$ cat src/rtl/quad_encoder_gen.sv
// quad_encoder_gen: quadrature transmitter that turns step commands into
// signal_a/signal_b waveforms and tracks the position a matching decoder
// would reach. Optional abort input is enabled by QUAD_ENCODER_GEN_ABORT_EN.
//
// state    | meaning
// ---------+--------------------------------------------------------------
// S_IDLE   | outputs at 00, cmd_ready high, waiting for a command
// S_STEP   | emitting detents: phase index 0..3, timer 0..PHASE_CYCLES-1
// S_FINISH | one cycle, done pulses, then back to S_IDLE
module quad_encoder_gen #(
   parameter int PHASE_CYCLES = 1000,
   parameter int STEP_W       = 4
) (
   input  logic              clk,
   input  logic              rst,
   input  logic              cmd_valid,
   output logic              cmd_ready,
   input  logic              cmd_dir,
   input  logic [STEP_W-1:0] cmd_steps,
`ifdef QUAD_ENCODER_GEN_ABORT_EN
   input  logic              abort,
`endif
   output logic              signal_a,
   output logic              signal_b,
   output logic              busy,
   output logic              done,
   output logic [2:0]        position
);

   localparam int TW = (PHASE_CYCLES > 1) ? $clog2(PHASE_CYCLES) : 1;
   localparam logic [TW-1:0] T_LAST = TW'(PHASE_CYCLES - 1);

   typedef enum logic [1:0] {S_IDLE, S_STEP, S_FINISH} state_t;

   state_t            state_q, state_d;
   logic [1:0]        phase_q, phase_d;
   logic [TW-1:0]     timer_q, timer_d;
   logic [STEP_W-1:0] remain_q, remain_d;
   logic              dir_q, dir_d;
   logic              a_q, a_d;
   logic              b_q, b_d;
   logic [2:0]        pos_q, pos_d;
   logic              done_q, done_d;
   logic              ready_q, ready_d;
   logic              abort_req_q, abort_req_d;
   logic              abort_hit;
   logic [1:0]        ab_next;
   logic              dir_now;

   // (A,B) for a given direction and phase index; A leads B for CW
   function automatic logic [1:0] phase_ab(input logic dir, input logic [1:0] ph);
      logic [1:0] ab;
      ab = 2'b00;
      case (ph)
         2'd0: ab = dir ? 2'b01 : 2'b10;
         2'd1: ab = 2'b11;
         2'd2: ab = dir ? 2'b10 : 2'b01;
         default: ab = 2'b00;
      endcase
      return ab;
   endfunction

`ifdef QUAD_ENCODER_GEN_ABORT_EN
   assign abort_hit = abort_req_q | abort;
`else
   assign abort_hit = 1'b0;
`endif

   // next-state, phase/timer sequencing and decoder-equivalent position
   always_comb begin
      state_d     = state_q;
      phase_d     = phase_q;
      timer_d     = timer_q;
      remain_d    = remain_q;
      dir_d       = dir_q;
      abort_req_d = abort_req_q;
      ab_next     = {a_q, b_q};
      dir_now     = dir_q;
      case (state_q)
         S_IDLE: begin
            abort_req_d = 1'b0;
            dir_now     = cmd_dir;
            if (cmd_valid && ready_q) begin
               dir_d    = cmd_dir;
               remain_d = cmd_steps;
               timer_d  = '0;
               phase_d  = 2'd0;
               if (cmd_steps == '0) begin
                  state_d = S_FINISH;
               end else begin
                  state_d = S_STEP;
                  ab_next = phase_ab(cmd_dir, 2'd0);
               end
            end
         end
         S_STEP: begin
            if (abort_hit) abort_req_d = 1'b1;
            if (timer_q == T_LAST) begin
               timer_d = '0;
               if (phase_q == 2'd3) begin
                  remain_d = remain_q - STEP_W'(1);
                  // detent boundary: outputs are already at 00 here
                  if ((remain_q == STEP_W'(1)) || abort_hit) begin
                     state_d = S_FINISH;
                  end else begin
                     phase_d = 2'd0;
                     ab_next = phase_ab(dir_q, 2'd0);
                  end
               end else begin
                  phase_d = phase_q + 2'd1;
                  ab_next = phase_ab(dir_q, phase_q + 2'd1);
               end
            end else begin
               timer_d = timer_q + TW'(1);
            end
         end
         default: begin
            state_d = S_IDLE;
         end
      endcase
      a_d = ab_next[1];
      b_d = ab_next[0];
      pos_d = pos_q;
      // count exactly where a decoder would: on the A rising edge
      if (!a_q && ab_next[1]) pos_d = pos_q + (dir_now ? 3'd7 : 3'd1);
      done_d  = (state_d == S_FINISH);
      ready_d = (state_d == S_IDLE);
   end

   // state and registered outputs, synchronous reset aborts immediately
   always_ff @(posedge clk) begin
      if (rst) begin
         state_q     <= S_IDLE;
         phase_q     <= 2'd0;
         timer_q     <= '0;
         remain_q    <= '0;
         dir_q       <= 1'b0;
         a_q         <= 1'b0;
         b_q         <= 1'b0;
         pos_q       <= 3'd0;
         done_q      <= 1'b0;
         ready_q     <= 1'b1;
         abort_req_q <= 1'b0;
      end else begin
         state_q     <= state_d;
         phase_q     <= phase_d;
         timer_q     <= timer_d;
         remain_q    <= remain_d;
         dir_q       <= dir_d;
         a_q         <= a_d;
         b_q         <= b_d;
         pos_q       <= pos_d;
         done_q      <= done_d;
         ready_q     <= ready_d;
         abort_req_q <= abort_req_d;
      end
   end

   assign signal_a  = a_q;
   assign signal_b  = b_q;
   assign position  = pos_q;
   assign done      = done_q;
   assign cmd_ready = ready_q;
   assign busy      = ~ready_q;

endmodule

$ cat config.mk
export PLATFORM = ihp-sg13g2
export DESIGN_NAME = quad_encoder_gen
export DESIGN_NICKNAME = d
export VERILOG_FILES = /design/src/rtl/quad_encoder_gen.sv
export SDC_FILE = /design/constraint.sdc
export NUM_CORES = 1
export LEC_CHECK = 0
export ABC_AREA = 0
export BUFFER_PORTS_ARGS = -buffer_cell sg13g2_buf_2
export CAP_MARGIN = 20
export CORE_MARGIN = 24
export CORE_UTILIZATION = 40
export CTS_BUF_LIST = sg13g2_buf_16
export DETAILED_ROUTE_END_ITERATION = 7
export GPL_ROUTABILITY_DRIVEN = 1
export RECOVER_POWER = 50
export SETUP_SLACK_MARGIN = 0.15
export SLEW_MARGIN = 10
export SYNTH_ARGS = -nofsm -noshare
export SYNTH_HDL_FRONTEND = slang
export SYNTH_SLANG_ARGS = --single-unit
$ cat constraint.sdc
create_clock -name clk -period 1.9 [get_ports clk]
set_clock_uncertainty 0.15 [all_clocks]
set_input_delay 0.095 -clock clk [delete_from_list [all_inputs] [get_ports clk]]
set_output_delay 0.095 -clock clk [all_outputs]
set_load 0.01 [all_outputs]
==> results.md, run 1 <==
* Post-DP Area at 2970 um2
* Die area at 16800 um2
* Max-fanout violation count at 0
* Initial antenna violation count at 0
* CORE AREA at about 6200 um2
* Antenna Cells at 0
* Mux cell area share after synthesis at ~2.1%
* Area delta synth->final at 21.4%
* Chip height at 130 um
* DR iter-0 viols at 105
* Root Buffer: buf_16
* Final instance area at between 3000 and 4000 um2
* Clk slew on worst S/H paths at 0.02 ns
* Worst setup SP type: flip-flop
* Max Fclk at 0.615 GHz
* Yosys warns at 1
* Min Hold Slack at 0.0265 ns
* PortBufs at 15
* Clock Latency Late Sink at 0.13 ns
* CTS tree: done
* Final WL at around 4.6 mm
* Vias in the first global route at 1328
* XOR/XNOR Fraction of Synth Area at 5.45%
* P per Cell Area at 437 nW/um2
* CTS Buffer Depth at 2
* Mapped Avg Cell Area at 15.5 um2
* Total GRT Usage at under 10%
* Area share of and/or/nand/nor cells after synthesis at 27.2%
* CTS Buf Count at 5
* Least-Margin Pin Slew at 0.282 ns
* N_taps at 0
* CP Max Fanout at 6
* Pins Over Slew Limit at 0
* H-Tree Depth at 2
* Starting Density at a little over two fifths
* Setup TNS at 0 ns
* VDD IR max at around 0.0036 V
* Largest family of logic cells by synthesized area: simple AND/OR/NAND/NOR gates
* Reg area at 1220 um2
* Total number of vias at 1323
* Compound-Gate Fraction of Synth Area at roughly 16%
* Area of the multi-input gates at approximately 1400 um2
* Num ports at 16
* DR pass1 iterations at 4
* Clock Sinks at 25
* Die width at 130 um
* Synth area leaders: dfrbpq_1 (46%), nor2_1 (6.0%), a21oi_1 (5.4%)
* Library cells used by synthesis at 33
* Largest net degree at the start of global routing at 9
* Dominant cell type by area after synthesis: dfrbpq_1
* Vias per inst at 5.91
* RSZ-0062 raised after global routing: false
* Post-Syn Area at 2670 um2
* Final Hold Viols at 0
* Seq cells post-synth at 25
* Status: finished clean
* Mapped Cells at 172
* Critical path arrival at 1.48 ns
* Most frequent cells in the layout: dfrbpq_1 (25), tiehi (25), nor2_1 (22)
* FP Rows at 20
* Remaining antenna violation count at 0
* Area fraction of the dominant cell type after synthesis at between 40 and 50%
* WP data required at between 1.5 and 2 ns
* Period Utilization, post-route at 85.6%
* Max-cap violations at 0
* R2R depth at 7
* First-pass GRT wire length at 7.77 mm
* Layout filler cell count at approximately 370
* Seq/Total Area, Yosys at 46.0%
* Cell leakage power at approximately 200 nW
* Min Tclk post-route at 1.63 ns
* Hold depth at 3
* Critical setup path kind: flip-flop to flip-flop
* Final Wtd Congestion at 0.489
* Hpwl dp at roughly 3.6 mm
* Worst slew margin at 88.7%
* DRC at 0
* Share of cells above drive strength 1 at ~8.5%
* Final setup viols at 0
* Worst setup EP type: flip-flop
* Layout Nets at 231
* Wire per inst at 20.6 um
* Worst Hold Class: input port to flip-flop
* Total gr overflow at 0
[final timing paths]
path                             startpoint           to  slack (ns)
worst max register to register   state_q[0]  position[1]        0.27
worst min register to register  position[2]  position[2]        0.17
worst min-delay path                cmd_dir        dir_q        0.03
worst max-delay path             state_q[0]  position[1]        0.27
[worst max-delay path, cell delays in order (launching register included)]
cell,delay [ns]
dfrbpq_1,0.22
nor2b_1,0.25
buf_1,0.17
and3_1,0.17
and3_1,0.14
a21oi_1,0.14
or3_1,0.18
a21oi_1,0.07
[report_power, final]
| part | internal, W | switching, W |
|---|---|---|
| Sequential | 0.000742 | 0.0000157 |
| Clock | 0.000388 | 0.000155 |
| Combinational | 0.0000439 | 0.0000691 |
[cell type report]
class,instances,area share (%)
flip-flops and latches,25,37.8
tie cells,25,5.61
repair buffers,24,6.11
multi-input cells,136,41.9
clock buffers,5,7.01
inverters,6,1.01
clock inverters,3,0.504
[cell families (layout without fill, tap and decap cells)]
family / count (synthesis) / in the layout
compound gates: 42 / 42
xor+xnor: 10 / 10
other cells: 1 / 25
flops: 25 / 25
buf+inv: 10 / 38
simple gates: 81 / 81
mux: 3 / 3
[stage by stage]
stage	std cells	total power [W]	utilization, %	setup WS (ns)
after floorplan	196	0.000842	-	0.484
after global placement	213	0.000875	48.2	0.294
after detailed placement	213	0.000876	48.2	0.256
after CTS	222	0.00143	52.4	0.246
after global routing	224	0.00146	52.5	0.163
final	224	0.00141	52.5	0.274
[sequential cells by signal, summed over array words and instances (netlist names)]
signal and flops:
remain_q 4, signal_a 1, position 3, timer_q 10, dir_q 1, cmd_ready 1
state_q 2, signal_b 1, phase_q 2
[routing by layer]
metal   GRT usage (%)  vias up  routed length (um)
Metal3           6.14       14                2010
Metal2           9.99      611                2550
Metal1              -      698                   -
Metal5              0        -                   0
Metal4         0.0266        0                  63
[Yosys cell counts]
cell,n
nand3b_1,1
buf_1,3
dfrbpq_1,25
nor4_2,1
a221oi_1,3
and4_1,1
or2_1,1
nand2b_1,5
a22oi_1,3
inv_1,6
a21o_2,1
o21ai_1,14
nor2b_1,6
nand3_1,9
and3_1,3
xnor2_1,3
or2_2,1
a21oi_2,1
a21oi_1,16
nor3_1,3
buf_8,1
tiehi,1
nand4_1,3
nor2_1,22
nor4_1,3
nand2_1,14
mux2_2,1
and2_1,5
xor2_1,7
or3_1,2
a21o_1,4
nor2b_2,1
mux2_1,2
[what timing repair did]
item | 4_1_cts | 5_1_grt
hold endpoints to repair | 2 | 0
setup buffers | 0 | 2
hold buffers | 1 | 0
gates resized for setup | 0 | 1
endpoints found under the setup margin | 0 | 9
Note: power is estimated with default switching activity, not from simulation.
==> run 2: changes to the inputs <==
CTS_CLUSTER_SIZE = 7   (was not set)
clock period = 1.66 ns   (was 1.9 ns; I/O delays follow)
==> results.md, run 2 (synthesized netlist as in run 1, its figures left out) <==
* Status: finished clean
* Clk slew on worst S/H paths at ~0.020 ns
* Root Buffer: buf_16
* Wire per inst at 20.9 um
* H-Tree Depth at 2
* Hpwl dp at 3.78 mm
* Share of cells above drive strength 1 at 9.69%
* Starting Density at 43.2%
* Critical path arrival at 1.30 ns
* Top reg by flops: timer_q
* Initial antenna violation count at 0
* Worst setup SP type: flip-flop
* CP Max Fanout at 6
* CTS Buffer Depth at 2
* Least-Margin Pin Slew at between 0.3 and 0.4 ns
* Clock Latency Late Sink at around 0.13 ns
* Remaining antenna violation count at 0
* Final Hold Viols at 0
* Min Tclk post-route at 1.43 ns
* Pins Over Slew Limit at 0
* PortBufs at 15
* DRC at 0
* Total gr overflow at 0
* Dpl cells at 214
* CORE AREA at 6170 um2
* Final setup viols at 0
* Final Instance Count excl. Fillers at around 230
* Cell leakage power at just under 200 nW
* Clock Sinks at 25
* Largest net degree at the start of global routing at 9
* Total GRT Usage at a little over 4%
* Worst Hold Class: input port to flip-flop
* Max Fclk at 0.697 GHz
* Total number of vias at 1311
* P per Cell Area at 496 nW/um2
* Layout Nets at between 200 and 250
* RSZ-0062 raised after global routing: false
* Vias per inst at ~5.8
* DR pass1 iterations at 4
* Vias in the first global route at roughly 1.3k
* First-pass GRT wire length at roughly 8.0 mm
* Post-DP Area at 2980 um2
* Critical setup path kind: flip-flop to flip-flop
* Worst slew margin at 85.4%
* N_taps at 0
* Setup TNS at 0 ns
* CTS Buf Count at 5
* FP Rows at 20
* Worst setup EP type: flip-flop
* Max-fanout violation count at 0
* Max FFs per register at 10
* Final WL at 4.75 mm
* Final Wtd Congestion at 0.485
* Period Utilization, post-route at 86.4%
* DR iter-0 viols at 119
* WP data required at 1.53 ns
* Chip height at approximately 130 um
* Die width at approximately 130 um
* Antenna Cells at 0
* VDD IR max at about 0.0073 V
* Num ports at 16
* Die area at 16800 um2
* Area delta synth->final at 22.7%
* Max-cap violations at 0
* Most frequent cells in the layout: dfrbpq_1 (25), tiehi (25), nor2_1 (22)
* CTS tree: done
* Final instance area at 3270 um2
run 2: repair_timing:
item / CTS / global route
pin swaps: 1 / 1
hold endpoints to repair: 3 / 0
setup buffers: 3 / 1
hold buffers: 1 / 0
gates resized for setup: 0 / 4
endpoints found under the setup margin: 7 / 11
run 2: layer usage:
metal | up-vias | global-route usage, % | share of wire, % | wire (um)
Metal5 | - | 0 | 0 | 0
Metal4 | 0 | 0.133 | 2.4 | 113
Metal3 | 29 | 6.23 | 42 | 2010
Metal2 | 571 | 10.5 | 55 | 2630
Metal1 | 711 | - | - | -
run 2: layout make-up:
| cell class | instances | area, um2 |
|---|---|---|
| inverter | 6 | 32.7 |
| sequential | 25 | 1220 |
| tie | 25 | 181 |
| clock inverter | 3 | 16.3 |
| multi-input combinational | 136 | 1370 |
| clock buffer | 5 | 227 |
| fill | 363 | 2900 |
| timing repair buffer | 27 | 221 |
run 2: final timing paths:
| kind | start | to | slack (ns) | depth (start not counted) |
|---|---|---|---|---|
| max | state_q[1] | timer_q[7] | 0.23 | 7 |
| min | cmd_dir | dir_q | 0.01 | 3 |
| max reg2reg | state_q[1] | timer_q[7] | 0.23 | 7 |
| min reg2reg | signal_b | signal_b | 0.17 | 2 |
run 2: critical path: stages (launching register included):
cell and delay, ns:
dfrbpq_1 0.24, nor2_1 0.11, nand3_1 0.10, buf_1 0.16
nand2b_1 0.16, or2_2 0.20, a21oi_1 0.08, a21o_1 0.11
run 2: power by group:
part	internal (W)	switching, W
combinational	0.0000519	0.0000803
clock	0.000444	0.000177
sequential	0.000850	0.0000176
total	0.00135	0.000275
run 2: per-stage QoR:
step                hold WS, ns  util (%)  setup WS, ns  power [W]
floorplan                0.0388         -         0.244   0.000963
global placement         0.0968      48.3         0.188    0.00100
detailed placement        0.106      48.3         0.117    0.00101
CTS                    0.000313      52.9         0.209    0.00164
global route             0.0138      53.0        0.0937    0.00168
finish                   0.0108      53.0         0.226    0.00162
==> run 3: changes to the inputs <==
--- a/constraint.sdc
+++ b/constraint.sdc
@@ -3,3 +3,3 @@
 set_input_delay 0.083 -clock clk [delete_from_list [all_inputs] [get_ports clk]]
 set_output_delay 0.083 -clock clk [all_outputs]
-set_load 0.01 [all_outputs]
+set_load 0.1 [all_outputs]
==> results.md, run 3 (synthesized netlist as in run 1, its figures left out) <==
* CORE AREA at 6170 um2
* Initial antenna violation count at 0
* Gate power share at 10.6%
* Final WL at between 4 and 5 mm
* Util after Layout at 53.5%
* Final Wtd Congestion at 0.486
* Least-Margin Pin Slew at 0.437 ns
* Total number of vias at 1307
* P per Cell Area at 506 nW/um2
* Hpwl dp at approximately 3.7 mm
* Status: finished clean
* Clk slew on worst S/H paths at 0.02 ns
* Period Utilization, post-route at 85.4%
* Max Fclk at 0.705 GHz
* Die area at 16800 um2
* DRC at 0
* Max-cap violations at 0
* Critical setup path kind: flip-flop to flip-flop
* Die width at between 100 and 150 um
* N_taps at 0
* Worst Hold Class: input port to flip-flop
* Layout Nets at ~240
* Final setup viols at 0
* Pins Over Slew Limit at 0
* Worst r2r src: state_q[0]
* Max FFs per register at 10
* Most frequent cells in the layout: tiehi (25), dfrbpq_1 (23), nor2_1 (22)
* Worst setup EP type: flip-flop
* PortBufs at 15
* Final Hold Viols at 0
* DR pass1 iterations at 4
* Total GRT Usage at 4.03%
* Pint at 0.00135 W
* Top reg by flops: timer_q
* Worst setup SP type: flip-flop
* Root Buffer: buf_16
* FP Rows at 20
* Min Hold Slack at 0.0369 ns
* Total gr overflow at 0
* Max-fanout violation count at 0
* HP Start: cmd_steps[0]
* Most common cell after layout, fill and taps aside: tiehi
* Share of cells above drive strength 1 at 10.9%
* WP data required at 1.52 ns
* CTS Buffer Depth at 2
* Min Tclk post-route at around 1.4 ns
* VDD IR max at between 0.003 and 0.004 V
* Seq pwr share at 52.1%
* Wire per inst at between 20 and 25 um
* Num ports at 16
* Clock share of power at 37.3%
* Layout filler cell count at 358
* Antenna Cells at 0
* NetSw at ~0.00032 W
* RSZ-0062 raised after global routing: true
* Switching Share at 19.2%
* First-pass GRT wire length at 7.93 mm
* Cell leakage power at 194 nW
* Starting Density at 43.2%
* Worst slew margin at 82.6%
* CP Max Fanout at 6
* Chip height at around 130 um
* Crit. Startpoint: state_q[0]
* Largest net degree at the start of global routing at 9
* CTS Buf Count at 5
* Remaining antenna violation count at 0
* Area delta synth->final at 23.8%
* Vias in the first global route at 1348
* Critical path arrival at between 1 and 1.5 ns
* Setup TNS at 0 ns
* Clock Sinks at 25
* Vias per inst at 5.71
* CTS tree: done
* Clock Latency Late Sink at ~0.14 ns
* DR iter-0 viols at 73
* H-Tree Depth at 2
## run 3: cell count changes in the layout (fill, tap and decap cells not counted)
cell and delta:
dfrbpq_1 -2, dfrbpq_2 +2, and2_1 -1, and2_2 +1, buf_1 +1, dlygate4sd3_1 +1
## run 3: area by class of cell
cell class | instances | area (um2) | share of cell area, %
clock buffer | 5 | 227 | 6.88
clock inverter | 3 | 16.3 | 0.495
inverter | 6 | 32.7 | 0.990
multi-input combinational | 136 | 1370 | 41.5
sequential | 25 | 1230 | 37.2
tie | 25 | 181 | 5.50
timing repair buffer | 29 | 245 | 7.43
## run 3: per-stage QoR
stage / cells / cell area [um2] / worst slack [ns] / power [W]
floorplan: 196 / 2840 / 0.154 / 0.00101
global placement: 214 / 2980 / 0.179 / 0.00105
detailed placement: 214 / 2980 / 0.121 / 0.00105
CTS: 227 / 3290 / 0.193 / 0.00168
global route: 229 / 3300 / 0.137 / 0.00173
finish: 229 / 3300 / 0.242 / 0.00167
## run 3: critical path, stage by stage, from the launching register on
cell      delay (ns)
dfrbpq_2        0.20
nor2b_2         0.13
nand3_1         0.14
nor4_2          0.18
buf_2           0.14
o21ai_1         0.11
mux2_2          0.17
nor2b_1         0.07
## run 3: final timing paths
path                                    end  slack (ns)  cells past startpoint
worst max-delay path             phase_q[0]        0.24                      7
worst min-delay path            remain_q[0]        0.04                      3
worst min register to register  remain_q[2]        0.18                      2
worst max register to register   phase_q[0]        0.24                      7
## run 3: layer usage
metal   track usage (%)  routed length, um  vias to the layer above
Metal1                -                  -                      710
Metal2             10.5               2680                      573
Metal3             6.12               1960                       24
Metal4                0                103                        0
Metal5                0                  0                        -
## run 3: what timing repair did
action                                 CTS  global route
hold buffers                             2             0
endpoints found under the hold margin    5             0
setup buffers                            3             2
pin swaps                                1             1
gates resized for setup                  0             4
setup endpoints to repair                4            10
## run 3: power groups by stage
stage	clock, W	sequential [W]	combinational [W]
after floorplan	0	0.000907	0.000101
after global placement	0	0.000873	0.000172
after detailed placement	0	0.000875	0.000175
after CTS	0.000635	0.000869	0.000178
after global routing	0.000659	0.000872	0.000194
final	0.000623	0.000869	0.000177
